File: config.mk
export PLATFORM = ihp-sg13g2
export DESIGN_NAME = trap_unit_flat
export DESIGN_NICKNAME = d
export VERILOG_FILES = /design/src/rtl/trap_pkg.sv /design/src/rtl/trap_unit_if.sv /design/src/rtl/trap_prio.sv /design/src/rtl/trap_unit.sv /design/src/flat_wrapper.sv
export SDC_FILE = /design/constraint.sdc
export NUM_CORES = 1
export LEC_CHECK = 0
export BUFFER_PORTS_ARGS = -buffer_cell sg13g2_buf_2
export CAP_MARGIN = 25
export CORE_MARGIN = 30
export CORE_UTILIZATION = 50
export CTS_CLUSTER_DIAMETER = 100
export DETAILED_ROUTE_END_ITERATION = 12
export HOLD_SLACK_MARGIN = 0.06
export PLACE_DENSITY = 0.85
export SKIP_LAST_GASP = 1
export SLEW_MARGIN = 20
export SYNTH_ARGS = -nofsm -noshare
export SYNTH_HDL_FRONTEND = slang
export SYNTH_SLANG_ARGS = --single-unit
File: constraint.sdc
create_clock -name clk -period 5.3 [get_ports clk]
set_clock_uncertainty 0.1 [all_clocks]
set_input_delay 1.325 -clock clk [delete_from_list [all_inputs] [get_ports clk]]
set_output_delay 1.325 -clock clk [all_outputs]
set_load 0.01 [all_outputs]
File: src/rtl/trap_pkg.sv
// trap_pkg: encodings shared by the trap controller and its consumers.
// flush_control and exception_pc_ctrl import these same constants.
package trap_pkg;

    localparam logic [2:0] TRAP_NONE = 3'b000;
    localparam logic [2:0] TRAP_MEM  = 3'b001;
    localparam logic [2:0] TRAP_EX   = 3'b010;
    localparam logic [2:0] TRAP_ID   = 3'b011;

    localparam logic [3:0] CAUSE_MISALIGNED  = 4'd0;
    localparam logic [3:0] CAUSE_ILLEGAL     = 4'd2;
    localparam logic [3:0] CAUSE_LOAD_FAULT  = 4'd5;
    localparam logic [3:0] CAUSE_STORE_FAULT = 4'd7;

    typedef enum logic [1:0] {
        ST_IDLE    = 2'd0,
        ST_HANDLER = 2'd1,
        ST_LOCKED  = 2'd2
    } trap_state_t;

endpackage

File: src/rtl/trap_unit_if.sv
// trap_unit_if: pipeline-side requests and trap controller responses.
// master = pipeline/CSR side, slave = trap_unit.
interface trap_unit_if #(
    parameter int XLEN = 64
);
    logic            illegal_opcode_id;
    logic [XLEN-1:0] pc_id;
    logic            misaligned_ex;
    logic [XLEN-1:0] pc_ex;
    logic            fault_mem;
    logic            fault_is_store;
    logic [XLEN-1:0] pc_mem;
    logic            exception_handled;
    logic            mtvec_we;
    logic [XLEN-1:0] mtvec_wdata;
    logic [2:0]      trap_type;
    logic            redirect_valid;
    logic [XLEN-1:0] redirect_pc;
    logic [XLEN-1:0] mepc;
    logic [XLEN-1:0] mcause;
    logic            in_handler;
    logic            double_fault;

    modport master (
        output illegal_opcode_id, pc_id,
        output misaligned_ex, pc_ex,
        output fault_mem, fault_is_store, pc_mem,
        output exception_handled,
        output mtvec_we, mtvec_wdata,
        input  trap_type, redirect_valid, redirect_pc,
        input  mepc, mcause,
        input  in_handler, double_fault
    );

    modport slave (
        input  illegal_opcode_id, pc_id,
        input  misaligned_ex, pc_ex,
        input  fault_mem, fault_is_store, pc_mem,
        input  exception_handled,
        input  mtvec_we, mtvec_wdata,
        output trap_type, redirect_valid, redirect_pc,
        output mepc, mcause,
        output in_handler, double_fault
    );
endinterface

File: src/rtl/trap_prio.sv
// trap_prio: picks the oldest excepting instruction (MEM > EX > ID)
// and returns its trap encoding, cause code and PC.
module trap_prio
    import trap_pkg::*;
#(
    parameter int XLEN = 64
) (
    input  logic            illegal_opcode_i,
    input  logic [XLEN-1:0] pc_id_i,
    input  logic            misaligned_i,
    input  logic [XLEN-1:0] pc_ex_i,
    input  logic            fault_i,
    input  logic            fault_is_store_i,
    input  logic [XLEN-1:0] pc_mem_i,
    output logic            req_o,
    output logic [2:0]      type_o,
    output logic [3:0]      cause_o,
    output logic [XLEN-1:0] pc_o
);

    // Oldest stage wins; one winner per cycle.
    always_comb begin
        req_o   = fault_i | misaligned_i | illegal_opcode_i;
        type_o  = TRAP_NONE;
        cause_o = '0;
        pc_o    = '0;
        if (fault_i) begin
            type_o  = TRAP_MEM;
            cause_o = fault_is_store_i ? CAUSE_STORE_FAULT
                                       : CAUSE_LOAD_FAULT;
            pc_o    = pc_mem_i;
        end else if (misaligned_i) begin
            type_o  = TRAP_EX;
            cause_o = CAUSE_MISALIGNED;
            pc_o    = pc_ex_i;
        end else if (illegal_opcode_i) begin
            type_o  = TRAP_ID;
            cause_o = CAUSE_ILLEGAL;
            pc_o    = pc_id_i;
        end
    end

endmodule

File: src/rtl/trap_unit.sv
// trap_unit: machine-mode trap FSM with mepc/mcause/mtvec CSRs.
// Redirect and trap_type are combinational for zero-cycle flush.
module trap_unit
    import trap_pkg::*;
#(
    parameter int              XLEN        = 64,
    parameter logic [XLEN-1:0] MTVEC_RESET = 64'h0000_0000_0000_0100
) (
    input  logic      clk,
    input  logic      rst,
    trap_unit_if.slave bus
);

    trap_state_t     state_q, state_d;
    logic [XLEN-1:0] mepc_q, mepc_d;
    logic [XLEN-1:0] mcause_q, mcause_d;
    logic [XLEN-1:0] mtvec_q, mtvec_d;

    logic            req;
    logic [2:0]      win_type;
    logic [3:0]      win_cause;
    logic [XLEN-1:0] win_pc;

    localparam logic [XLEN-1:0] ALIGN_MASK =
        ~{{(XLEN-2){1'b0}}, 2'b11};

    trap_prio #(
        .XLEN (XLEN)
    ) u_prio (
        .illegal_opcode_i (bus.illegal_opcode_id),
        .pc_id_i          (bus.pc_id),
        .misaligned_i     (bus.misaligned_ex),
        .pc_ex_i          (bus.pc_ex),
        .fault_i          (bus.fault_mem),
        .fault_is_store_i (bus.fault_is_store),
        .pc_mem_i         (bus.pc_mem),
        .req_o            (req),
        .type_o           (win_type),
        .cause_o          (win_cause),
        .pc_o             (win_pc)
    );

    // Next state, CSR capture and redirect; a trap beats a return.
    always_comb begin
        state_d            = state_q;
        mepc_d             = mepc_q;
        mcause_d           = mcause_q;
        bus.trap_type      = TRAP_NONE;
        bus.redirect_valid = 1'b0;
        bus.redirect_pc    = mtvec_q;
        unique case (state_q)
            ST_IDLE: begin
                if (req) begin
                    bus.trap_type      = win_type;
                    bus.redirect_valid = 1'b1;
                    bus.redirect_pc    = mtvec_q;
                    mepc_d             = win_pc;
                    mcause_d = {{(XLEN-4){1'b0}}, win_cause};
                    state_d            = ST_HANDLER;
                end else if (bus.exception_handled) begin
                    bus.redirect_valid = 1'b1;
                    bus.redirect_pc    = mepc_q;
                end
            end
            ST_HANDLER: begin
                if (req) begin
                    // Nested trap: flush everything, no redirect.
                    bus.trap_type = TRAP_MEM;
                    state_d       = ST_LOCKED;
                end else if (bus.exception_handled) begin
                    bus.redirect_valid = 1'b1;
                    bus.redirect_pc    = mepc_q;
                    state_d            = ST_IDLE;
                end
            end
            ST_LOCKED: begin
                state_d = ST_LOCKED;
            end
            default: begin
                state_d = ST_IDLE;
            end
        endcase
    end

    // mtvec write; the old value still feeds this cycle's redirect.
    always_comb begin
        mtvec_d = mtvec_q;
        if (bus.mtvec_we) begin
            mtvec_d = bus.mtvec_wdata & ALIGN_MASK;
        end
    end

    // State and CSR registers.
    always_ff @(posedge clk or posedge rst) begin
        if (rst) begin
            state_q  <= ST_IDLE;
            mepc_q   <= '0;
            mcause_q <= '0;
            mtvec_q  <= MTVEC_RESET;
        end else begin
            state_q  <= state_d;
            mepc_q   <= mepc_d;
            mcause_q <= mcause_d;
            mtvec_q  <= mtvec_d;
        end
    end

    assign bus.mepc         = mepc_q;
    assign bus.mcause       = mcause_q;
    assign bus.in_handler   = (state_q == ST_HANDLER);
    assign bus.double_fault = (state_q == ST_LOCKED);

endmodule

File: src/flat_wrapper.sv
// flat-port wrapper written by rule: the top's interface ports become plain ports
module trap_unit_flat import trap_pkg::*;
#(
    parameter int              XLEN        = 64,
    parameter logic [XLEN-1:0] MTVEC_RESET = 64'h0000_0000_0000_0100
)
  (clk, rst, bus_illegal_opcode_id, bus_pc_id, bus_misaligned_ex, bus_pc_ex, bus_fault_mem, bus_fault_is_store, bus_pc_mem, bus_exception_handled, bus_mtvec_we, bus_mtvec_wdata, bus_trap_type, bus_redirect_valid, bus_redirect_pc, bus_mepc, bus_mcause, bus_in_handler, bus_double_fault);
  trap_unit_if #(.XLEN(XLEN)) bus_i ();
  input  logic clk;
  input  logic rst;
  input wire logic [$bits(bus_i.illegal_opcode_id)-1:0] bus_illegal_opcode_id;
  input wire logic [$bits(bus_i.pc_id)-1:0] bus_pc_id;
  input wire logic [$bits(bus_i.misaligned_ex)-1:0] bus_misaligned_ex;
  input wire logic [$bits(bus_i.pc_ex)-1:0] bus_pc_ex;
  input wire logic [$bits(bus_i.fault_mem)-1:0] bus_fault_mem;
  input wire logic [$bits(bus_i.fault_is_store)-1:0] bus_fault_is_store;
  input wire logic [$bits(bus_i.pc_mem)-1:0] bus_pc_mem;
  input wire logic [$bits(bus_i.exception_handled)-1:0] bus_exception_handled;
  input wire logic [$bits(bus_i.mtvec_we)-1:0] bus_mtvec_we;
  input wire logic [$bits(bus_i.mtvec_wdata)-1:0] bus_mtvec_wdata;
  output wire logic [$bits(bus_i.trap_type)-1:0] bus_trap_type;
  output wire logic [$bits(bus_i.redirect_valid)-1:0] bus_redirect_valid;
  output wire logic [$bits(bus_i.redirect_pc)-1:0] bus_redirect_pc;
  output wire logic [$bits(bus_i.mepc)-1:0] bus_mepc;
  output wire logic [$bits(bus_i.mcause)-1:0] bus_mcause;
  output wire logic [$bits(bus_i.in_handler)-1:0] bus_in_handler;
  output wire logic [$bits(bus_i.double_fault)-1:0] bus_double_fault;
  assign bus_i.illegal_opcode_id = bus_illegal_opcode_id;
  assign bus_i.pc_id = bus_pc_id;
  assign bus_i.misaligned_ex = bus_misaligned_ex;
  assign bus_i.pc_ex = bus_pc_ex;
  assign bus_i.fault_mem = bus_fault_mem;
  assign bus_i.fault_is_store = bus_fault_is_store;
  assign bus_i.pc_mem = bus_pc_mem;
  assign bus_i.exception_handled = bus_exception_handled;
  assign bus_i.mtvec_we = bus_mtvec_we;
  assign bus_i.mtvec_wdata = bus_mtvec_wdata;
  assign bus_trap_type = bus_i.trap_type;
  assign bus_redirect_valid = bus_i.redirect_valid;
  assign bus_redirect_pc = bus_i.redirect_pc;
  assign bus_mepc = bus_i.mepc;
  assign bus_mcause = bus_i.mcause;
  assign bus_in_handler = bus_i.in_handler;
  assign bus_double_fault = bus_i.double_fault;
  trap_unit #(.XLEN(XLEN), .MTVEC_RESET(MTVEC_RESET)) u_core (.clk(clk), .rst(rst), .bus(bus_i));
endmodule
**After elaboration in Yosys (flattened, before gate mapping)**

Cells that the tools add are included.

- Bits of input ports: 264
- Register bits: 132
- Output and inout bits: 198
- Word-level logic and storage cells: 38

- Muxes and demuxes: 24
- Equality and inequality tests: 4
- Reductions and logical operators: 4
- Bitwise logic cells: 2

Operators with widths:

| cell | number |
|---|---|
| 2-to-1 mux 64 bit | 6 |
| 2-to-1 mux 2 bit | 10 |
| case mux 2 bit (3 select lines) | 1 |
| case mux 3 bit (2 select lines) | 1 |
| 2-to-1 mux 1 bit | 4 |
| AND reduction 2 bit | 2 |
| 2-to-1 mux 3 bit | 1 |
| inequality test 3 x 2 -> 1 bit, second input constant | 1 |
| == test 2 x 1 -> 1 bit, second input constant | 1 |
| == test 2 bit, second input constant | 1 |
| zero test 2 bit | 1 |
| inequality test 2 x 1 -> 1 bit, second input constant | 1 |
| bitwise OR 1 bit | 2 |
| case mux 1 bit (2 select lines) | 1 |
| OR reduction 2 bit | 1 |

**Depth between registers and ports, before layout**

Gate-level depths: netlist of the first run.

- Depth after elaboration: 5
- Gate-level depth with buffers: 7
- Gate-level depth less buffers: 3

**Hierarchy**

A second synthesis of the first run with hierarchy kept.

- Cell total of the unflattened synthesis: 732
- Area, all modules: 14714.2 um^2

Modules (own cells, without submodules):

| module | area an instance (um^2) | cells an instance | times used | sequential area each (um^2) |
|---|---|---|---|---|
| trap_unit | 11390.8 | 428 | 1 | 6466.5 |
| trap_prio | 3323.4 | 304 | 1 | 0.0 |

**Worst setup path before layout of the first run**

No wires, ideal clock.

- Kind: input -> output
- Start: in bus_misaligned_ex
- End: out bus_redirect_pc[10]
- Stages: 7
- Arrival time: 2.038 ns
- Path buffers: 4
- Data required time: 3.875 ns
- Path slack: 1.837 ns
- Cells stage by stage: buf_4 nor3_2 nand3b_1 buf_1 buf_4 buf_4 mux2_1

- Longest elaborated chain between the ends: 4

Ends and longest elaborated chain:

| what | RTL line | RTL |
|---|---|---|
| from (decl) | flat_wrapper.sv:13 | `input wire logic [$bits(bus_i.misaligned_ex)-1:0] bus_misaligned_ex;` |
| bitwise OR 1 bit (2 in series) | trap_prio.sv:23 | `req_o = fault_i \| misaligned_i \| illegal_opcode_i;` |
| 2-to-1 mux 64 bit | trap_unit.sv:66 | `if (req) begin` |
| 2-to-1 mux 64 bit | n/a |  |
| to (decl) | flat_wrapper.sv:23 | `output wire logic [$bits(bus_i.redirect_pc)-1:0] bus_redirect_pc;` |

No other way between the ends.

**Worst setup path in the final report of the first run**

- Start: in bus_fault_mem
- End: out bus_redirect_pc[24]

- Longest elaborated chain between the ends: 4

Ends and longest elaborated chain:

| what | RTL line | RTL |
|---|---|---|
| from (decl) | flat_wrapper.sv:15 | `input wire logic [$bits(bus_i.fault_mem)-1:0] bus_fault_mem;` |
| bitwise OR 1 bit (2 in series) | trap_prio.sv:23 |  |
| 2-to-1 mux 64 bit | trap_unit.sv:66 |  |
| 2-to-1 mux 64 bit | n/a |  |

No other way between the ends.

==> results of run 1 <==
cells in the mapped netlist (all sizes together):
master,number,area (µm²)
a21o,2,25.40
buf,140,1090
a21oi,4,36.29
or2,1,9.072
mux2,123,2232
a221oi,65,943.5
tielo,1,7.258
nor3,3,34.47
or3,1,12.70
nor2,6,43.55
inv,6,32.66
nand3,64,580.6
nor2b,3,27.22
nand3b,2,25.40
o21ai,131,1188
dfrbpq,130,6369
nand2b,65,589.7
per-layer routing:
metal	vias up	track usage (%)
Metal4	8	0.3210
Metal2	3610	32.53
Metal5	-	0
Metal1	3697	-
Metal3	385	18.10
power groups by stage:
stage | clock network (W) | registers [W] | logic, W
6_report | 0.00126 | 0.00188 | 0.00102
5_1_grt | 0.00131 | 0.00190 | 0.00110
4_1_cts | 0.00126 | 0.00188 | 0.00101
3_5_place_dp | 0 | 0.00188 | 0.000992
3_3_place_gp | 0 | 0.00187 | 0.000973
2_1_floorplan | 0 | 0.00189 | 0.000476
flip-flops by register name, summed over array words and instances (netlist names):
name               cells
u_core.bus.mcause      2
u_core.bus.mepc       64
u_core.mtvec_q        62
u_core.state_q         2
path summary, 6_finish.rpt:
path / start / end / slack [ps] / depth (start not counted)
worst min-delay path: u_core.mtvec_q[8]$_DFFE_PP1P_ / u_core.mtvec_q[8]$_DFFE_PP1P_ / 200 / 2
worst min register to register: u_core.mtvec_q[8]$_DFFE_PP1P_ / u_core.mtvec_q[8]$_DFFE_PP1P_ / 200 / 2
max in group asynchronous: rst / u_core.bus.mepc[26]$_DFFE_PP0P_ / 2890 / 6
min in group asynchronous: rst / u_core.mtvec_q[63]$_DFFE_PP0P_ / 1180 / 2
worst max-delay path: bus_fault_mem / bus_redirect_pc[24] / 1100 / 7
worst max register to register: u_core.state_q[1]$_DFFE_PP0P_ / u_core.bus.mepc[27]$_DFFE_PP0P_ / 3590 / 6
worst max-delay path: stages:
cell	delay, ps
buf_2	100
nor3_2	210
nand3b_1	380
buf_1	290
buf_1	210
mux2_1	170
buf_2	90
kinds of logic after synthesis:
group,after synthesis,share of synthesized area (%)
and+or+nand+nor,145,9.985
DFF,130,48.08
muxes,123,16.85
AOI/OAI and AO/OA,202,16.56
buffers and inverters,146,8.478
other,1,0.05479
placed cells by master (no fill, tap or decap):
cell type / instances
or2_1: 1
dfrbpq_1: 130
a21o_1: 2
buf_2: 397
nor2b_1: 3
nor3_2: 1
buf_16: 16
mux2_1: 123
nor3_1: 2
nand3b_1: 2
tielo: 62
buf_8: 33
nor2_1: 6
nand3_1: 64
o21ai_1: 131
a221oi_1: 65
or3_1: 1
a21oi_1: 4
inv_1: 8
nand2b_1: 65
buf_1: 119
final cells by class:
class	count	area (µm²)	share of cell area [%]
clock buffers	49	1504	8.096
clock inverters	2	10.89	0.05859
inverters	6	32.66	0.1758
multi-input cells	470	5748	30.94
flip-flops and latches	130	6369	34.28
tie cells	62	450.0	2.422
repair buffers	516	4465	24.03
stage by stage:
step                hold WS [ps]  util [%]  cells  instance area [µm²]  power [W]
detailed placement         187.7     66.25   1184                17060   0.002875
global route               203.8     72.13   1235                18580   0.004318
CTS                        196.9     72.13   1235                18580   0.004151
global placement           188.7     66.25   1184                17060   0.002847
floorplan                  174.5         -    808                13690   0.002364
finish                     197.8     72.13   1235                18580   0.004160
==> results.sh, run 1 <==
export IMPL_internal_power_w=0.003049
export IMPL_htreeDepth=5
export IMPL_drv_fanout=1
export IMPL_num_tap_cells=0
export IMPL_tightest_slew_ps=440.1
export IMPL_drv_cap=0
export IMPL_die_area_um2=49630
export IMPL_via_per_inst=6.235
export IMPL_violations="fanout limit"
export IMPL_drt_pass1_iterations=5
export IMPL_setup_ws_ps=1097
export IMPL_dp_hpwl_mm=40.32
export IMPL_synth_area_um2=13250
export IMPL_wl_metal4_mm=2.916
export IMPL_synth_seq_cells=130
export IMPL_postCtsSetupRepairBufs=0
export IMPL_fmax_mhz=237.9
export IMPL_min_period_over_period_pct=79.31
export IMPL_synthDistinctLibCells=20
export IMPL_worst_hold_path_type="reg2reg"
export IMPL_postRouteAntennaNets=0
export IMPL_setup_viol=0
export IMPL_crit_type="in2out"
export IMPL_slew_headroom_pct=82.45
export IMPL_drive_above_1_share_pct=36.19
export IMPL_port_buffers=397
export IMPL_start_kind="primary input"
export IMPL_seq_power_share_pct=45.2
export IMPL_cts_buffer_depth=3
export IMPL_avgSynthCellArea_um2=17.73
export IMPL_tns_ps=0
export IMPL_numCtsBuffers=49
export IMPL_cts_sinks=130
export IMPL_antennaDiodeCount=0
export IMPL_post_cts_resized=0
export IMPL_via_count=7700
export IMPL_worstPathArrival_ps=2780
export IMPL_wl_metal2_mm=25.26
export IMPL_die_height_um=222.8
export IMPL_pre_cts_ws_ps=1052
export IMPL_finalWirelength_mm=48.03
export IMPL_power_density_nw_per_um2=223.9
export IMPL_first_iter_violations=845
export IMPL_synth_seq_area_share_pct=48.08
export IMPL_ys_warn_count=1
export IMPL_p_comb_share_pct=24.5
export IMPL_cts_tree="built"
export IMPL_finalHoldViolCount=0
export IMPL_drc=0
export IMPL_clock_root_buffer="buf_8"
export IMPL_start_util_pct=51.43
export IMPL_track_usage_pct=12.33
export IMPL_worstSkewPairLatency_ps=360
export IMPL_pwr_share_clk_pct=30.3
export IMPL_slew_viol_final=0
export IMPL_p_switching_w=0.001110
export IMPL_routed_wl_metal3_mm=19.83
export IMPL_status="finished, violations left"
export IMPL_first_global_vias=7741
export IMPL_grt_ovfl_total=0
export IMPL_top_layer_used="Metal5"
export IMPL_cp_required_ps=3880
export IMPL_grt_start_max_net_pins=17
export IMPL_fin_nets=1499
export IMPL_syn_inst=747
export IMPL_nFillCells=1096
export IMPL_gp_congestion=0.6361
export IMPL_finalCriticalPeriod_ps=4203
export IMPL_cp_max_fo=8
export IMPL_area_growth_pct=40.26
export IMPL_rsz0062_at_grt="false"
export IMPL_critical_path_endpoint_type="output port"
export IMPL_antenna_found_initial=0
export IMPL_die_w_um=222.8
export IMPL_clk_pin_slew_ps=30
export IMPL_num_rows=42
export IMPL_io_pins=462
export IMPL_power_leakage_nw=619.1
export IMPL_routedWlPerCell_um=38.89
export IMPL_coreArea_um2=25760
export IMPL_irDropWorstVdd_mv=6.366
export IMPL_postCtsHoldBufs=0
export IMPL_grt_pass1_wl_mm=65.74
export IMPL_p_sw_share_pct=26.69
Power figures use the tool's default switching activity.
==> run 2: changes to the inputs <==
--- a/config.mk
+++ b/config.mk
@@ -8,11 +8,11 @@
 export BUFFER_PORTS_ARGS = -buffer_cell sg13g2_buf_2
 export CAP_MARGIN = 25
 export CORE_MARGIN = 30
-export CORE_UTILIZATION = 50
+export CORE_UTILIZATION = 47
 export CTS_CLUSTER_DIAMETER = 100
 export DETAILED_ROUTE_END_ITERATION = 12
 export HOLD_SLACK_MARGIN = 0.06
-export PLACE_DENSITY = 0.85
+export PLACE_DENSITY = 0.8
 export SKIP_LAST_GASP = 1
 export SLEW_MARGIN = 20
 export SYNTH_ARGS = -nofsm -noshare
==> constraint.sdc (replaced) <==
create_clock -name clk -period 3.9 [get_ports clk]
set_clock_uncertainty 0.1 [all_clocks]
set_input_delay 0.975 -clock clk [delete_from_list [all_inputs] [get_ports clk]]
set_output_delay 0.975 -clock clk [all_outputs]
set_load 0.01 [all_outputs]
==> run 2 against run 1 <==
- register-to-register slack got worse by 1500 ps
- global-route usage down 0.71 points
- flip-flop and latch count unchanged
- first-iteration DRC count down 23%
- cell area rose by 0.14%
- power rose by 35%
- worst setup slack got worse by 430 ps
- the run still ends with fanout limit unresolved
- combinational power grew 33%
- critical path depth grew 1
- via count decreased by 0.34%
- core utilization decreased by 5.4 points
- worst hold slack lost 0.51 ps
==> results.sh, run 2 (same netlist as run 1, synthesis figures left out) <==
export IMPL_status="finished, violations left"
export IMPL_violations="fanout limit"
export IMPL_crit_type="in2out"
export IMPL_slew_headroom_pct=82.60
export IMPL_clock_root_buffer="buf_8"
export IMPL_drt_pass1_iterations=4
export IMPL_antenna_found_initial=0
export IMPL_cts_tree="built"
export IMPL_tns_ps=0
export IMPL_die_height_um=227.9
export IMPL_power_density_nw_per_um2=302.7
export IMPL_mostFrequentLayoutCells="buf_2 (399), o21ai_1 (131), dfrbpq_1 (130)"
export IMPL_critical_path_top_delay_family="buffers and inverters"
export IMPL_drc=0
export IMPL_critical_path_endpoint_type="output port"
export IMPL_grt_start_max_net_pins=17
export IMPL_max_stage_delay_ps=190
export IMPL_slew_viol_final=0
export IMPL_start_util_pct=47.54
export IMPL_wl_metal4_mm=3.490
export IMPL_drv_cap=0
export IMPL_cp_required_ps=2820
export IMPL_finish_utilization_pct=66.78
export IMPL_clk_pin_slew_ps=30
export IMPL_post_cts_resized=0
export IMPL_first_global_vias=7741
export IMPL_postRouteAntennaNets=0
export IMPL_fmax_mhz=309.0
export IMPL_regArea_um2=6369
export IMPL_numCtsBuffers=49
export IMPL_drv_fanout=1
export IMPL_cp_num_buf_inv=5
export IMPL_irDropWorstVdd_mv=5.243
export IMPL_coreArea_um2=27860
export IMPL_finalCriticalPeriod_ps=3236
export IMPL_port_buffers=397
export IMPL_postCtsHoldBufs=0
export IMPL_crit_chain="buf_2 -> nor3_2 -> nand3b_1 -> buf_1 -> buf_4 -> buf_1 -> mux2_1 -> buf_2"
export IMPL_track_usage_pct=11.62
export IMPL_largest_reg_flops=64
export IMPL_slowest_stage="buf_1"
export IMPL_min_period_over_period_pct=82.97
export IMPL_wl_metal2_mm=24.54
export IMPL_gp_congestion=0.6332
export IMPL_routedWlPerCell_um=38.44
export IMPL_num_tap_cells=0
export IMPL_final_common_cell="buf_2"
export IMPL_worstSkewPairLatency_ps=360
export IMPL_first_iter_violations=650
export IMPL_antennaDiodeCount=0
export IMPL_grt_pass1_wl_mm=65.00
export IMPL_rrSetupSlack_ps=2060
export IMPL_postCtsSetupRepairBufs=0
export IMPL_area_growth_pct=40.45
export IMPL_die_area_um2=51930
export IMPL_multi_input_area_um2=5748
export IMPL_routed_wl_metal3_mm=19.52
export IMPL_cp_max_fo=8
export IMPL_die_w_um=227.9
export IMPL_setup_viol=0
export IMPL_tightest_slew_ps=436.2
export IMPL_via_per_inst=6.204
export IMPL_worst_hold_path_type="reg2reg"
export IMPL_worstPathArrival_ps=2160
export IMPL_power_leakage_nw=739.1
export IMPL_rsz0062_at_grt="false"
export IMPL_fin_nets=1501
export IMPL_start_kind="primary input"
export IMPL_num_rows=44
export IMPL_finalHoldViolCount=0
export IMPL_nFillCells=1315
export IMPL_io_pins=462
export IMPL_dp_hpwl_mm=40.18
export IMPL_finalWirelength_mm=47.55
export IMPL_cts_sinks=130
export IMPL_grt_ovfl_total=0
export IMPL_drive_above_1_share_pct=36.38
export IMPL_cts_buffer_depth=3
export IMPL_htreeDepth=5
export IMPL_via_count=7674
## run 2: per-stage QoR
step | cells | setup slack, ps | hold slack (ps) | cell area, µm² | total power, W
final | 1237 | 664.0 | 197.3 | 18600 | 0.005632
after floorplan | 808 | 394.8 | 174.5 | 13690 | 0.003213
after detailed placement | 1186 | 686.2 | 190.4 | 17090 | 0.003905
after CTS | 1237 | 675.5 | 199.6 | 18600 | 0.005632
after global routing | 1237 | 587.6 | 216.0 | 18600 | 0.005860
after global placement | 1186 | 731.9 | 187.2 | 17090 | 0.003875
## run 2: cell type report
class | count | area share, %
Multi-Input combinational cell | 470 | 30.90
Inverter | 6 | 0.1755
Clock inverter | 2 | 0.05851
Timing Repair Buffer | 518 | 24.14
Tie cell | 62 | 2.419
Clock buffer | 49 | 8.085
Sequential cell | 130 | 34.23
## run 2: tightest hold or removal path, stage by stage (launching register included)
cell,delay (ps)
dfrbpq_1,170
nor2_1,50
a21oi_1,40
## run 2: metal layers
metal	GRT usage, %	up-vias	part of all wire, %
Metal5	0	-	0
Metal4	1.278	0	7.3
Metal3	16.99	365	41
Metal2	29.75	3610	52
Metal1	-	3699	-
## run 2: final timing paths
path	to	start	cells past startpoint
max	bus_redirect_pc[17]	bus_misaligned_ex	8
min	u_core.mtvec_q[8]$_DFFE_PP1P_	u_core.mtvec_q[8]$_DFFE_PP1P_	2
max reg2reg	u_core.bus.mepc[63]$_DFFE_PP0P_	u_core.state_q[1]$_DFFE_PP0P_	7
min reg2reg	u_core.mtvec_q[8]$_DFFE_PP1P_	u_core.mtvec_q[8]$_DFFE_PP1P_	2
max in group asynchronous	u_core.mtvec_q[45]$_DFFE_PP0P_	rst	5
min in group asynchronous	u_core.mtvec_q[31]$_DFFE_PP0P_	rst	2
## run 2: power breakdown
group,total (W),switching (W),internal (W)
Clock,0.00171,0.000495,0.00122
Sequential,0.00256,0.000219,0.00234
Combinational,0.00136,0.000772,0.000590
Total,0.00563,0.00149,0.00415
==> run 3: changes to the inputs <==
==> constraint.sdc (replaced) <==
create_clock -name clk -period 3.2 [get_ports clk]
set_clock_uncertainty 0.1 [all_clocks]
set_input_delay 0.8 -clock clk [delete_from_list [all_inputs] [get_ports clk]]
set_output_delay 0.8 -clock clk [all_outputs]
set_load 0.01 [all_outputs]
==> run 3 against run 2 <==
- the flow still finishes with violations (fanout limit)
- count of clock-buffer cells in the layout unchanged
- sequential share of layout area down 0.080 points
- critical path depth down 1
- worst setup slack worse by 240 ps
- sequential power up 22%
- power up 22%
- core utilization up 0.16 points
- worst hold slack better by 1.8 ps
- largest power group unchanged
- critical endpoint is now bus_redirect_pc[15]
- register-to-register slack worse by 650 ps
- global-route usage up 0.12 points
- via count down 0.26%
- largest cell class unchanged
==> results.sh, run 3 (same netlist as run 1, synthesis figures left out) <==
export IMPL_rsz0062_at_grt="false"
export IMPL_track_usage_pct=11.74
export IMPL_tightest_slew_ps=321.4
export IMPL_power_leakage_nw=729.2
export IMPL_finalCriticalPeriod_ps=2773
export IMPL_slew_headroom_pct=87.18
export IMPL_drv_fanout=1
export IMPL_postCtsSetupRepairBufs=0
export IMPL_final_cell_count_no_fill=1243
export IMPL_crit_chain="buf_2 -> nor3_2 -> nand3b_1 -> buf_1 -> buf_1 -> mux2_1 -> buf_2"
export IMPL_via_per_inst=6.158
export IMPL_clk_pin_slew_ps=20
export IMPL_die_height_um=227.9
export IMPL_nFillCells=1350
export IMPL_die_area_um2=51930
export IMPL_cts_sinks=130
export IMPL_cts_tree="built"
export IMPL_post_cts_resized=0
export IMPL_largest_reg_flops=64
export IMPL_place_inst=1192
export IMPL_min_period_over_period_pct=86.66
export IMPL_crit_type="in2out"
export IMPL_fin_nets=1507
export IMPL_mostFrequentLayoutCells="buf_2 (402), o21ai_1 (131), dfrbpq_1 (130)"
export IMPL_drt_pass1_iterations=5
export IMPL_die_w_um=227.9
export IMPL_port_buffers=397
export IMPL_first_global_vias=7741
export IMPL_setup_viol=0
export IMPL_coreArea_um2=27860
export IMPL_worstSkewPairLatency_ps=360
export IMPL_rrSetupSlack_ps=1410
export IMPL_cp_required_ps=2300
export IMPL_num_rows=44
export IMPL_tns_ps=0
export IMPL_fmax_mhz=360.6
export IMPL_grt_ovfl_total=0
export IMPL_cts_buffer_depth=3
export IMPL_critical_path_top_delay_family="buffers and inverters"
export IMPL_slew_viol_final=0
export IMPL_start_kind="primary input"
export IMPL_worst_hold_path_type="reg2reg"
export IMPL_start_util_pct=47.54
export IMPL_power_density_nw_per_um2=368.0
export IMPL_routedWlPerCell_um=38.62
export IMPL_first_iter_violations=573
export IMPL_critical_path_endpoint_type="output port"
export IMPL_worstPathArrival_ps=1870
export IMPL_numCtsBuffers=49
export IMPL_area_growth_pct=40.78
export IMPL_grt_start_max_net_pins=17
export IMPL_clock_root_buffer="buf_8"
export IMPL_status="finished, violations left"
export IMPL_final_common_cell="buf_2"
export IMPL_antenna_found_initial=0
export IMPL_finalHoldViolCount=0
export IMPL_finalWirelength_mm=48.00
export IMPL_postRouteAntennaNets=0
export IMPL_dp_hpwl_mm=40.56
export IMPL_io_pins=462
export IMPL_drc=0
export IMPL_grt_pass1_wl_mm=65.40
export IMPL_cp_max_fo=8
export IMPL_postCtsHoldBufs=0
export IMPL_cp_num_buf_inv=4
export IMPL_drv_cap=0
export IMPL_antennaDiodeCount=0
export IMPL_max_stage_delay_ps=230
export IMPL_irDropWorstVdd_mv=5.576
export IMPL_total_power_w=0.006863
export IMPL_via_count=7654
export IMPL_slowest_stage="buf_1"
export IMPL_violations="fanout limit"
export IMPL_drive_above_1_share_pct=36.44
export IMPL_num_tap_cells=0
export IMPL_gp_congestion=0.6235
export IMPL_htreeDepth=5
[run 3: cell count changes in the layout (fill, tap and decap cells not counted)]
cell,change
buf_4,-1
buf_2,+3
inv_2,+1
buf_1,+4
inv_1,-1
[run 3: layout make-up]
type	count	area (µm²)	area share, %
tie cells	62	450.0	2.413
clock buffers	49	1504	8.066
flip-flops and latches	130	6369	34.15
inverters	6	34.47	0.1849
multi-input cells	470	5748	30.82
repair buffers	524	4532	24.30
clock inverters	2	10.89	0.05838
[run 3: final timing paths]
kind	startpoint	end	depth (start not counted)
setup / recovery	bus_misaligned_ex	bus_redirect_pc[15]	7
hold / removal	u_core.mtvec_q[8]$_DFFE_PP1P_	u_core.mtvec_q[8]$_DFFE_PP1P_	2
setup reg to reg	u_core.state_q[0]$_DFFE_PP0P_	u_core.bus.mepc[28]$_DFFE_PP0P_	8
hold reg to reg	u_core.mtvec_q[8]$_DFFE_PP1P_	u_core.mtvec_q[8]$_DFFE_PP1P_	2
max in group asynchronous	rst	u_core.bus.mepc[10]$_DFFE_PP0P_	5
min in group asynchronous	rst	u_core.bus.mepc[58]$_DFFE_PP0P_	2
[run 3: worst min-delay path: cells and delay by family, from the launching register on]
kind	cells	cell delay [ps]
flip-flops	1	170
AND/OR/NAND/NOR	1	50
AO/OA/AOI/OAI	1	40
[run 3: where the power goes]
part / switching [W] / internal (W) / total [W]
clock network: 0.000603 / 0.00148 / 0.00208
registers: 0.000263 / 0.00285 / 0.00312
logic: 0.000944 / 0.000718 / 0.00166
[run 3: routing by layer]
layer   GRT usage, %  vias to the layer above  share of wire, %  routed length, µm
Metal1             -                     3710                 -                  -
Metal2         31.12                     3611                54              26000
Metal3         16.92                      331                40              19420
Metal4        0.5416                        2               5.4               2570
Metal5             0                        -             0.025                 12
[run 3: stage by stage]
stage | utilization (%) | setup slack [ps] | hold WS (ps) | instance area [µm²]
detailed placement | 61.49 | 418.6 | 196.8 | 17130
global route | 66.93 | 347.1 | 213.2 | 18650
global placement | 61.49 | 469.6 | 185.9 | 17130
CTS | 66.93 | 408.3 | 203.9 | 18650
floorplan | - | 786.8 | 174.5 | 13690
finish | 66.93 | 426.8 | 199.1 | 18650
